`config.mk`:
```
export PLATFORM = ihp-sg13g2
export DESIGN_NAME = display_scan_ctrl_flat
export DESIGN_NICKNAME = d
export VERILOG_FILES = /design/src/rtl/display_scan_ctrl_if.sv /design/src/rtl/display_scan_ctrl.sv /design/src/flat_wrapper.sv
export SDC_FILE = /design/constraint.sdc
export NUM_CORES = 1
export LEC_CHECK = 0
export ABC_CLOCK_PERIOD_IN_PS = 1450
export BUFFER_PORTS_ARGS = -buffer_cell sg13g2_buf_4
export CAP_MARGIN = 20
export CORE_MARGIN = 18
export CORE_UTILIZATION = 53
export CTS_CLUSTER_DIAMETER = 100
export DETAILED_ROUTE_END_ITERATION = 8
export PLACE_DENSITY = 0.76
export SYNTH_ARGS = -nofsm -noshare
export SYNTH_HDL_FRONTEND = slang
export SYNTH_SLANG_ARGS = --single-unit
```
`constraint.sdc`:
```
create_clock -name clk -period 1.45 [get_ports clk]
set_clock_uncertainty 0.1 [all_clocks]
set_input_delay 0.29 -clock clk [delete_from_list [all_inputs] [get_ports clk]]
set_output_delay 0.29 -clock clk [all_outputs]
set_load 0.03 [all_outputs]
```
`src/rtl/display_scan_ctrl_if.sv`:
```
// display_scan_ctrl_if: valid/ready pattern-write channel from upstream logic into the scan controller.
interface display_scan_ctrl_if;
    logic        wr_valid;
    logic        wr_ready;
    logic [31:0] wr_data;
    modport master (output wr_valid, output wr_data, input wr_ready);
    modport slave  (input wr_valid, input wr_data, output wr_ready);
endinterface

```
`src/rtl/display_scan_ctrl.sv`:
```
// display_scan_ctrl: four-digit seven-segment scan with per-slot blanking and a
// double-buffered pattern that only swaps in at a frame boundary.
module display_scan_ctrl #(
    parameter int TICK_DIV     = 50000,
    parameter int BLANK_CYCLES = 500
) (
    input  logic                clk,
    input  logic                rst_n,
    display_scan_ctrl_if.slave  wr,
    input  logic [3:0]          digit_en,
    output logic [3:0]          anode,
    output logic [7:0]          ledx,
    output logic                frame_start
);
    localparam int CW = $clog2(TICK_DIV);
    localparam logic [CW-1:0] LAST      = CW'(TICK_DIV - 1);
    localparam logic [CW-1:0] BLANK_END = CW'(BLANK_CYCLES);

    typedef enum logic {BLANK, DRIVE} phase_t;

    phase_t        phase_q, phase_d;
    logic [CW-1:0] cnt_q, cnt_d;
    logic [1:0]    dig_q, dig_d;
    logic [31:0]   shadow_q, shadow_d, active_q, active_d;
    logic          pending_q, pending_d;
    logic          run_q, wrap, swap, xfer, drive;
    logic [3:0]    anode_q, anode_d;
    logic [7:0]    ledx_q, ledx_d;
    logic          wr_ready_q, frame_start_q;

    // run_q holds the counter at 0 for the first cycle after reset so cycle 0 is cnt=0.
    always_comb begin
        wrap      = run_q && cnt_q == LAST;
        swap      = wrap && dig_q == 2'd3 && pending_q;
        xfer      = wr.wr_valid && wr_ready_q;
        cnt_d     = (!run_q || wrap) ? '0 : cnt_q + 1'b1;
        dig_d     = wrap ? dig_q + 2'd1 : dig_q;
        phase_d   = wrap ? BLANK : (cnt_d == BLANK_END ? DRIVE : phase_q);
        shadow_d  = xfer ? wr.wr_data : shadow_q;
        active_d  = swap ? shadow_q : active_q;
        pending_d = xfer || (pending_q && !swap);
        drive     = phase_d == DRIVE && digit_en[dig_d];
        anode_d   = drive ? ~(4'b0001 << dig_d) : 4'hF;
        ledx_d    = drive ? active_d[{dig_d, 3'b000} +: 8] : 8'hFF;
    end

    always_ff @(posedge clk) begin
        if (!rst_n) begin
            phase_q       <= BLANK;
            cnt_q         <= '0;
            dig_q         <= 2'd0;
            shadow_q      <= 32'hFFFF_FFFF;
            active_q      <= 32'hFFFF_FFFF;
            pending_q     <= 1'b0;
            run_q         <= 1'b0;
            anode_q       <= 4'hF;
            ledx_q        <= 8'hFF;
            wr_ready_q    <= 1'b0;
            frame_start_q <= 1'b0;
        end else begin
            phase_q       <= phase_d;
            cnt_q         <= cnt_d;
            dig_q         <= dig_d;
            shadow_q      <= shadow_d;
            active_q      <= active_d;
            pending_q     <= pending_d;
            run_q         <= 1'b1;
            anode_q       <= anode_d;
            ledx_q        <= ledx_d;
            wr_ready_q    <= run_q && !pending_d;
            frame_start_q <= cnt_d == '0 && dig_d == 2'd0;
        end
    end

    assign wr.wr_ready  = wr_ready_q;
    assign anode        = anode_q;
    assign ledx         = ledx_q;
    assign frame_start  = frame_start_q;
endmodule

```
`src/flat_wrapper.sv`:
```
// flat-port wrapper written by rule: the top's interface ports become plain ports
module display_scan_ctrl_flat 
#(
    parameter int TICK_DIV     = 50000,
    parameter int BLANK_CYCLES = 500
)
  (clk, rst_n, digit_en, anode, ledx, frame_start, wr_wr_valid, wr_wr_data, wr_wr_ready);
  display_scan_ctrl_if wr_i ();
  input  logic clk;
  input  logic rst_n;
  input  logic [3:0] digit_en;
  output logic [3:0] anode;
  output logic [7:0] ledx;
  output logic frame_start;
  input wire logic [$bits(wr_i.wr_valid)-1:0] wr_wr_valid;
  input wire logic [$bits(wr_i.wr_data)-1:0] wr_wr_data;
  output wire logic [$bits(wr_i.wr_ready)-1:0] wr_wr_ready;
  assign wr_i.wr_valid = wr_wr_valid;
  assign wr_i.wr_data = wr_wr_data;
  assign wr_wr_ready = wr_i.wr_ready;
  display_scan_ctrl #(.TICK_DIV(TICK_DIV), .BLANK_CYCLES(BLANK_CYCLES)) u_core (.clk(clk), .rst_n(rst_n), .wr(wr_i), .digit_en(digit_en), .anode(anode), .ledx(ledx), .frame_start(frame_start));
endmodule
```
==> parameters.txt, run 1 <==
Parameter                              Value

Power
  Pwr Density    around 440 nW/µm²
  Leak pwr    between 300 and 400 nW
  Tot Pwr    approximately 5.3 mW
  Worst vdd rail ir drop    slightly above 0.007 V

Die
  Starting density of the core    roughly 54%
  Site row count    34
  Core area    about 17000 µm²
  # IOs    53
  Die Span Y    167 µm
  Die area    approximately 28000 µm²
  Die Span X    ~170 µm
  Well-Tap Cells    0

Min path
  Tightest Hold Check Type    primary input to flop
  Terminating pin of the worst hold path    u_core.shadow_q[28]$_SDFFE_PN1P_
  Worst hold path cell count    3
  Critical hold path startpoint    wr_wr_data[28]

Worst setup path
  CP Capture Type    flop
  Crit Path Max Fanout    6
  Origin of the critical flop-to-flop path    u_core.cnt_q[3]$_SDFF_PN0_
  Nature of the critical path startpoint    flop
  Required time reported for the critical path endpoint    between 1.5 and 2 ns
  Arrival time worst endpoint    between 1.5 and 2 ns
  Reg-to-reg endpoint    u_core.ledx[0]$_SDFF_PN1_
  Worst-case register-to-register setup slack    -0.11 ns
  Type of the setup path with the least slack    flop to flop
  Number of cells on the worst reg-to-reg path    9

STA
  Final max-slew violation count    0
  Slew @ Worst Pin    between 0.2 and 0.3 ns
  Unrepaired setup endpoints after global routing    true
  Worst path setup slack after routing    -0.112 ns
  Max-Slew Margin vs Limit    88.7%
  Pins over their fanout limit    1
  Achievable clock frequency    ~0.64 GHz
  Number of setup violations in the final report    44
  Final-report hold violation count    0
  Fin crit period    roughly 1.6 ns
  Share of the clock period used by the worst path after layout    108%

Synthesis
  Sequential fraction of the synthesis area    53.4%
  Register bit count reported by yosys    99
  Mapped Avg Cell Area    about 17 µm²
  Mapped Cells    around 540
  Area share of and/or/nand/nor cells after synthesis    a little under a third
  Largest family of logic cells by synthesized area    simple AND/OR/NAND/NOR gates
  Commonest register cell after synthesis    dfrbpq_1
  Count of yosys warnings during synthesis    1
  Compound-gate portion of the synthesized area    3.89%
  Share of the synthesized netlist area taken by xor and xnor gates    under 10%
  Synth unique cells    35
  Synthesized cell area    just over 9000 µm²
  Multiplexer fraction of the synthesized cell area    under 10%

Cells and area
  Total number of nets in the final design    822
  Antenna Diode Count    0
  Fill cells    around 760
  Util after Layout    about 71%
  Area of the multi-input gates    approximately 3800 µm²
  Area added between synthesis and finish    31.8%
  Combined flip-flop and latch cell area    approximately 5000 µm²
  Fraction of final layout cells sized beyond drive strength 1    around 22%

Global routing
  Metal3 Use GR    about an eighth
  GR Metal2 Demand/Resource    between 20 and 25%
  Final global-route overflow total    0
  Global-route wire length before repair    roughly 27 mm
  Peak-usage layer in the global routing report    Metal2
  Via count of the first global-routing pass    around 4500
  Maximum number of pins on one net before global-route repair    17
  Metal4 GRT Util    0.310%
  Initial antenna violation count    0
  Global-route usage over all layers    approximately 8.3%

Place
  HPWL Detailed    12.8 mm
  Number of port buffers    52
  Routability Congestion    roughly 0.5

Status
  Violated checks    max-fanout violations, negative setup slack
  Status    finished, violations left

Clocking
  Clock-pin slew reported for the worst setup and hold paths after clock tree synthesis    approximately 0.04 ns
  H-Tree Depth    4
  CTS Buf Count    17
  Clock latency at the later pin of the worst-skew pair    between 0.3 and 0.4 ns
  Clock sink count    99
  Deepest clock path buffer count    2
  Clock tree root driver cell    buf_4
  Clock tree from TritonCTS    built

Detailed routing
  Initial DRC count    between 200 and 300
  Iteration count of the initial detailed-routing pass    4
  Final routed DRC violation total    0
  Metal3 wire length    a little under 7 mm
  Total number of vias    roughly 4300
  Routed wl Metal4    between 800 and 900 µm
  DRT Wirelength    between 15 and 20 mm
  Metal2 routed wirelength after detailed routing    around 8.8 mm
  Drt wl/cell    roughly 21 µm
  Antenna Violating Nets Remaining    0
  DR vias/cell    between 5 and 6

Run
  Max capacitance violation total    0
## placed cells by master, fill, tap and decap left out, types with 11 or more instances in the layout
| cell | n |
|---|---|
| nand2_2 | 53 |
| buf_1 | 88 |
| nand2_1 | 97 |
| mux2_1 | 12 |
| buf_8 | 25 |
| and2_1 | 11 |
| inv_1 | 21 |
| nand3_1 | 80 |
| o21ai_1 | 11 |
| nand4_1 | 19 |
| dfrbpq_1 | 93 |
| nor2_1 | 24 |
| buf_4 | 55 |
| tiehi | 99 |
| buf_2 | 17 |
## repair_timing
item / CTS / global route
hold buffers: 0 / 2
endpoints found under the hold margin: 0 / 2
setup buffers: 11 / 12
resized for setup: 20 / 41
pin swaps: 18 / 32
endpoints found under the setup margin: 45 / 63
## layer usage
metal,vias up,share of wire (%)
Metal1,2299,-
Metal2,1847,53
Metal3,141,41
Metal4,0,5.3
Metal5,-,0
## Yosys cell counts, drive strengths merged, types with 3 or more instances
| cell | count | share of area (%) |
|---|---|---|
| a21oi | 10 | 1.0 |
| a221oi | 8 | 1.3 |
| and2 | 12 | 1.2 |
| and3 | 5 | 0.70 |
| and4 | 6 | 0.96 |
| buf | 46 | 5.5 |
| dfrbpq | 99 | 53 |
| inv | 9 | 0.56 |
| mux2 | 13 | 2.6 |
| nand2 | 150 | 13 |
| nand2b | 3 | 0.30 |
| nand3 | 80 | 8.0 |
| nand4 | 19 | 2.3 |
| nor2 | 26 | 2.1 |
| nor2b | 5 | 0.50 |
| nor3 | 6 | 0.60 |
| nor4 | 5 | 0.96 |
| o21ai | 11 | 1.1 |
| xnor2 | 8 | 1.3 |
| xor2 | 9 | 1.4 |
## flip-flops by register name, indices dropped and copies added, names as in the netlist
name	cells
u_core.shadow_q	32
u_core.anode	4
u_core.frame_start	1
u_core.dig_q	2
u_core.cnt_q	16
u_core.active_q	32
u_core.pending_q	1
u_core.run_q	1
u_core.phase_q	1
u_core.wr.wr_ready	1
u_core.ledx	8
## layout make-up
cell class,count,area share [%]
flip-flops and latches,99,40.6
multi-input cells,383,31.7
clock buffers,19,3.39
repair buffers,174,17.4
tie cells,99,6.00
clock inverters,13,0.590
inverters,9,0.424
## worst max-delay path, cell delays in order, from the launching register on
cell,delay (ns)
dfrbpq_2,0.19
and4_2,0.23
buf_8,0.10
xnor2_1,0.10
nor3_2,0.11
nand4_1,0.14
o21ai_1,0.14
buf_2,0.13
buf_8,0.09
nand4_1,0.10
## per-stage QoR
stage | std cells | worst slack [ns] | hold WS (ns) | instance area [µm²] | setup TNS (ns)
after floorplan | 636 | -0.0249 | 0.178 | 9830 | -0.803
after global placement | 740 | -0.0533 | 0.203 | 10900 | -0.691
after detailed placement | 740 | -0.157 | 0.209 | 10900 | -1.96
after CTS | 783 | -0.113 | 0.0155 | 11600 | -1.68
after global routing | 796 | -0.197 | 0.00330 | 12000 | -5.10
final | 796 | -0.112 | 0.0372 | 12000 | -2.67
## cell families (layout without fill, tap and decap cells)
| kind of cell | count (synthesis) | after routing |
|---|---|---|
| flops | 99 | 99 |
| mux | 13 | 13 |
| compound gates | 33 | 33 |
| simple gates | 320 | 320 |
| other cells | 1 | 99 |
| xor+xnor | 17 | 17 |
| buf+inv | 55 | 215 |
## worst max-delay path by stage
stage	end	start	slack [ns]	depth (start not counted)
final	u_core.ledx[0]$_SDFF_PN1_	u_core.cnt_q[3]$_SDFF_PN0_	-0.11	9
after global routing	u_core.ledx[7]$_SDFF_PN1_	u_core.cnt_q[3]$_SDFF_PN0_	-0.20	9
after floorplan	u_core.active_q[18]$_SDFF_PN1_	u_core.cnt_q[3]$_SDFF_PN0_	-0.02	8
after global placement	u_core.ledx[5]$_SDFF_PN1_	u_core.cnt_q[3]$_SDFF_PN0_	-0.05	9
after CTS	u_core.ledx[5]$_SDFF_PN1_	u_core.cnt_q[0]$_SDFF_PN0_	-0.11	9
after detailed placement	u_core.ledx[5]$_SDFF_PN1_	u_core.cnt_q[3]$_SDFF_PN0_	-0.16	9
## power breakdown
part           total (mW)  switching, mW  internal (mW)
Sequential           3.50         0.0262           3.47
Combinational       0.211          0.113         0.0975
Clock                1.57          0.698          0.876
(Power assumes the default switching activity.)
==> inputs of run 2 (changes only) <==
- ABC_CLOCK_PERIOD_IN_PS: 1450 -> unset
- CELL_PAD_IN_SITES_DETAIL_PLACEMENT: unset -> 1
- CELL_PAD_IN_SITES_GLOBAL_PLACEMENT: unset -> 1
- CORE_UTILIZATION: 53 -> 43
- GPL_TIMING_DRIVEN: unset -> 0
==> run 2 against run 1 <==
Non-clock buffer count is 10 higher. Maximum frequency fell by 14%. Clock-buffer cell count stayed put. Hold slack improved by 0.039 ns. The flow still finishes with violations (max-fanout violations, negative setup slack). Wire length grew 40%. Register-to-register slack lost 0.25 ns. Power is 19% higher. Global-route usage up 0.96 points. Core utilization shrank 9.8 points. Cell count is 1.3% higher. Critical path type unchanged.
==> parameters.txt, run 2 (same netlist as run 1, synthesis figures left out) <==
Parameter                              Value

STA
  Final max-slew violation count    0
  Unrepaired setup endpoints after global routing    true
  Share of the clock period used by the worst path after layout    125%
  Fin crit period    between 1.5 and 2 ns
  Pins over their fanout limit    1
  Worst path setup slack after routing    -0.364 ns
  Achievable clock frequency    between 0.5 and 0.6 GHz
  Number of setup violations in the final report    60
  Slew @ Worst Pin    0.257 ns
  Final-report hold violation count    0
  Max-Slew Margin vs Limit    approximately nine tenths

Global routing
  Global-route usage over all layers    between 9 and 10%
  Via count of the first global-routing pass    4825
  Global-route wire length before repair    34.4 mm
  Metal4 GRT Util    less than 1%
  Initial antenna violation count    0
  GR Metal2 Demand/Resource    between 20% and 30%
  Maximum number of pins on one net before global-route repair    17
  Metal3 Use GR    12.9%
  Final global-route overflow total    0
  Peak-usage layer in the global routing report    Metal2

Cells and area
  Area added between synthesis and finish    41.1%
  Util after Layout    between 60% and 70%
  Largest registers    u_core.active_q (32), u_core.shadow_q (32), u_core.cnt_q (16)
  Most frequent cells in the layout    99 x tiehi, 90 x dfrbpq_1, 87 x buf_1, 87 x nand2_1, 80 x nand3_1
  Number of non-filler instances in the completed layout    roughly 810
  Fraction of final layout cells sized beyond drive strength 1    25.1%
  Total number of nets in the final design    832
  Post-route cell area    12800 µm²
  Leading cell type in the layout, fill and taps excluded    tiehi
  Antenna Diode Count    0

Clocking
  Clock tree from TritonCTS    built
  Clock latency at the later pin of the worst-skew pair    0.31 ns
  Deepest clock path buffer count    2
  Clock-pin slew reported for the worst setup and hold paths after clock tree synthesis    around 0.030 ns
  CTS Buf Count    17
  Clock sink count    99
  H-Tree Depth    4
  Clock tree root driver cell    buf_8

Detailed routing
  Routed wl Metal4    between 1 and 1.5 mm
  DR vias/cell    between 5 and 6
  Initial DRC count    around 340
  Metal3 wire length    roughly 9 mm
  Drt wl/cell    28.9 µm
  Antenna Violating Nets Remaining    0
  Final routed DRC violation total    0
  Metal2 routed wirelength after detailed routing    13.1 mm
  Iteration count of the initial detailed-routing pass    5
  Total number of vias    between 4000 and 5000
  DRT Wirelength    approximately 23 mm

Power
  Int Power    ~5.3 mW
  Tot Pwr    between 6 and 7 mW
  Switch Pwr    roughly 1.0 mW
  Share of power burned in combinational logic    approximately 3.7%
  Leak pwr    between 500 and 600 nW
  Sequential share of power    about 56%
  Pwr Density    491 nW/µm²
  Clock Power Share    40.6%
  Worst vdd rail ir drop    0.0110 V
  Switching fraction of total power    about 16%

Worst setup path
  CP Capture Type    flop
  Crit Path Max Fanout    8
  Type of the setup path with the least slack    flop to flop
  Required time reported for the critical path endpoint    between 1.5 and 2 ns
  Nature of the critical path startpoint    flop
  Arrival time worst endpoint    about 1.9 ns

Place
  HPWL Detailed    ~15 mm
  Worst slack at placement    -0.607 ns
  Total placed instance area    ~11000 µm²
  Cell count after placement    slightly above 700
  Number of port buffers    52
  Routability Congestion    around 0.48

Run
  Max capacitance violation total    0

Die
  Well-Tap Cells    0
  # IOs    53
  Die area    between 30000 and 40000 µm²
  Die Span Y    181 µm
  Site row count    38
  Core area    20800 µm²
  Die Span X    ~180 µm
  Starting density of the core    43.7%

Min path
  Tightest Hold Check Type    primary input to flop

Status
  Status    finished, violations left
  Violated checks    max-fanout violations, negative setup slack
-- run 2: cell count changes in the layout (fill, tap and decap cells not counted), moves of 2 or more --
cell | before | now
buf_16 | 6 | 29
and4_2 | 2 | 0
nand2_2 | 53 | 63
nand2_1 | 97 | 87
buf_8 | 25 | 17
a21oi_2 | 1 | 3
a21oi_1 | 9 | 7
buf_2 | 17 | 13
and4_1 | 4 | 6
dfrbpq_1 | 93 | 90
dfrbpq_2 | 6 | 9
-- run 2: worst paths after layout --
path                                                   endpoint  cells after the start                           from  slack (ns)
worst min register to register    u_core.active_q[3]$_SDFF_PN1_                      2  u_core.active_q[3]$_SDFF_PN1_        0.21
worst min-delay path            u_core.shadow_q[2]$_SDFFE_PN1P_                      3                  wr_wr_data[2]        0.08
worst max register to register       u_core.anode[2]$_SDFF_PN1_                     13     u_core.cnt_q[3]$_SDFF_PN0_       -0.36
worst max-delay path                 u_core.anode[2]$_SDFF_PN1_                     13     u_core.cnt_q[3]$_SDFF_PN0_       -0.36
-- run 2: power groups by stage --
stage               sequential [mW]  combinational, mW  clock [mW]
floorplan                      3.53              0.107           0
global placement               3.53              0.196           0
detailed placement             3.53              0.215           0
CTS                            3.51              0.223        2.59
global route                   3.51              0.262        2.71
finish                         3.51              0.235        2.56
-- run 2: per-layer routing --
| layer | vias to the layer above | part of all wire [%] |
|---|---|---|
| Metal5 | - | 0 |
| Metal4 | 0 | 6.0 |
| Metal3 | 171 | 38 |
| Metal2 | 2180 | 56 |
| Metal1 | 2321 | - |
-- run 2: final cells by class --
type	count	area [µm²]
multi-input combinational	383	3830
fill	1365	7990
buffer	37	468
sequential	99	4870
tie	99	719
timing repair buffer	147	2060
clock inverter	13	70.8
inverter	9	50.8
clock buffer	19	764
-- run 2: critical path: stages (launching register included) --
cell      delay (ns)
dfrbpq_2        0.18
and4_1          0.18
buf_8           0.09
buf_16          0.07
buf_1           0.07
and4_1          0.17
buf_8           0.09
mux2_2          0.12
nor3_2          0.04
o21ai_1         0.21
buf_4           0.18
buf_8           0.08
buf_1           0.08
nand2b_1        0.05
-- run 2: timing repair --
action,in CTS,in global routing
setup endpoints to repair,58,64
pin swaps,57,22
resized for setup,104,17
gates cloned,0,0
setup buffers,51,14
hold endpoints to repair,1,0
hold buffers,1,0
-- run 2: metrics by stage --
step	hold WS [ns]	TNS, ns
2_1_floorplan	0.178	-0.803
3_3_place_gp	0.202	-14.08
3_5_place_dp	0.209	-28.15
4_1_cts	0.0472	-6.58
5_1_grt	0.0410	-14.31
6_report	0.0762	-9.40
==> inputs of run 3 (changes only) <==
- CORE_UTILIZATION: 43 -> 47
- CTS_BUF_LIST: unset -> sg13g2_buf_16
- PLACE_DENSITY: 0.76 -> 0.79
- clock period: 1.45 -> 1.85 ns (I/O delays scaled with it)
==> run 3 against run 2 <==
The run ends with max-fanout violations unresolved. Sequential power shrank 22%. Combinational power shrank 27%. Hold slack gained 0.064 ns. Highest routed layer unchanged.
==> parameters.txt, run 3 (same netlist as run 1, synthesis figures left out) <==
Parameter                              Value

Status
  Status    finished, violations left
  Violated checks    max-fanout violations

Worst setup path
  Number of cells on the worst reg-to-reg path    10
  Type of the setup path with the least slack    flop to flop
  Required time reported for the critical path endpoint    between 1.5 and 2 ns
  Arrival time worst endpoint    1.78 ns
  Crit Path Max Fanout    6
  Nature of the critical path startpoint    flop
  CP Capture Type    flop

Min path
  Tightest Hold Check Type    primary input to flop
  Worst hold path cell count    1

Die
  Site row count    36
  Die Span X    about 180 µm
  Well-Tap Cells    0
  Core area    between 15000 and 20000 µm²
  Starting density of the core    48.2%
  Die area    about 31000 µm²
  # IOs    between 50 and 60
  Die Span Y    roughly 180 µm

Clocking
  Clock sink count    99
  Clock-pin slew reported for the worst setup and hold paths after clock tree synthesis    about 0.030 ns
  H-Tree Depth    4
  CTS Buf Count    17
  Clock latency at the later pin of the worst-skew pair    ~0.22 ns
  Clock tree root driver cell    buf_16
  Deepest clock path buffer count    2
  Clock tree from TritonCTS    built

STA
  Achievable clock frequency    0.553 GHz
  Fin crit period    1.81 ns
  Pins over their fanout limit    1
  Slew @ Worst Pin    0.316 ns
  Final-report hold violation count    0
  Share of the clock period used by the worst path after layout    between 90% and 100%
  Unrepaired setup endpoints after global routing    true
  Number of setup violations in the final report    0
  Setup_tns    0 ns
  Final max-slew violation count    0
  Worst path setup slack after routing    approximately 0.043 ns
  Max-Slew Margin vs Limit    87.4%

Cells and area
  Total number of nets in the final design    796
  Largest registers    u_core.active_q (32), u_core.shadow_q (32), u_core.cnt_q (16)
  Leading cell type in the layout, fill and taps excluded    nand2_1
  Antenna Diode Count    0
  Fraction of final layout cells sized beyond drive strength 1    a little under a fifth
  Most frequent cells in the layout    119 x nand2_1, 99 x tiehi, 95 x dfrbpq_1
  Fill cells    around 1200
  Area added between synthesis and finish    30.3%

Detailed routing
  Metal3 wire length    about 7.9 mm
  Drt wl/cell    between 20 and 30 µm
  Total number of vias    about 4300
  Initial DRC count    ~250
  Antenna Violating Nets Remaining    0
  Metal2 routed wirelength after detailed routing    10.8 mm
  DRT Wirelength    19.5 mm
  Highest metal layer with signal wires    Metal4
  Iteration count of the initial detailed-routing pass    6
  Final routed DRC violation total    0
  DR vias/cell    roughly 5.6
  Routed wl Metal4    just over 700 µm

Power
  Worst vdd rail ir drop    approximately 0.0065 V
  Tot Pwr    ~4.9 mW
  Leak pwr    440 nW
  Pwr Density    around 410 nW/µm²

Place
  Number of port buffers    52
  HPWL Detailed    around 15 mm
  Routability Congestion    0.485
  Worst slack at placement    -0.205 ns

Global routing
  Global-route usage over all layers    under 10%
  Initial antenna violation count    0
  Final global-route overflow total    0
  Global-route wire length before repair    between 30 and 40 mm
  Via count of the first global-routing pass    between 4000 and 5000
  Maximum number of pins on one net before global-route repair    17

Run
  Max capacitance violation total    0
[run 3: worst max-delay path: stages, from the launching register on]
cell and delay, ns:
dfrbpq_1 0.19, buf_8 0.08, nand4_1 0.17, or4_1 0.20, buf_4 0.09, nor2_2 0.11
buf_2 0.11, xnor2_1 0.10, buf_8 0.11, a221oi_1 0.25, nand4_1 0.14
[run 3: path summary, 6_finish.rpt]
path	from	end	slack, ns
worst max-delay path	u_core.cnt_q[14]$_SDFF_PN0_	u_core.ledx[4]$_SDFF_PN1_	0.04
worst min-delay path	rst_n	u_core.run_q$_DFF_P_	0.14
worst max register to register	u_core.cnt_q[14]$_SDFF_PN0_	u_core.ledx[4]$_SDFF_PN1_	0.04
worst min register to register	u_core.shadow_q[21]$_SDFFE_PN1P_	u_core.active_q[21]$_SDFF_PN1_	0.21
[run 3: routing by layer]
layer	up-vias	global-route usage, %
Metal4	0	0.665
Metal3	78	13.1
Metal2	1949	22.9
Metal5	-	0
Metal1	2245	-
[run 3: area by class of cell]
| type | count | area, µm² | share of cell area [%] |
|---|---|---|---|
| multi-input cells | 383 | 3680 | 31.1 |
| clock buffers | 17 | 771 | 6.51 |
| flip-flops and latches | 99 | 4860 | 41.0 |
| plain buffers | 46 | 506 | 4.27 |
| tie cells | 99 | 719 | 6.07 |
| repair buffers | 102 | 1190 | 10.0 |
| inverters | 9 | 50.8 | 0.429 |
| clock inverters | 13 | 70.8 | 0.598 |
[run 3: repair_timing]
action | in CTS | in global routing
endpoints found under the setup margin | 43 | 42
setup buffers | 9 | 12
pin swaps | 6 | 9
resized for setup | 10 | 9
hold buffers | 0 | 0
hold endpoints to repair | 0 | 0
[run 3: stage by stage]
stage,instances,instance area (µm²),util (%),hold WS [ns]
final,768,11800,62.7,0.140
after detailed placement,717,10800,57.0,0.209
after CTS,756,11700,62.1,0.119
after global routing,768,11800,62.7,0.108
after global placement,688,10600,55.9,0.202
after floorplan,636,9800,-,0.179
[run 3: report_power, final]
part / internal (mW) / total, mW / switching, mW
sequential: 2.73 / 2.75 / 0.0195
clock: 1.35 / 1.99 / 0.640
combinational: 0.0736 / 0.172 / 0.0987
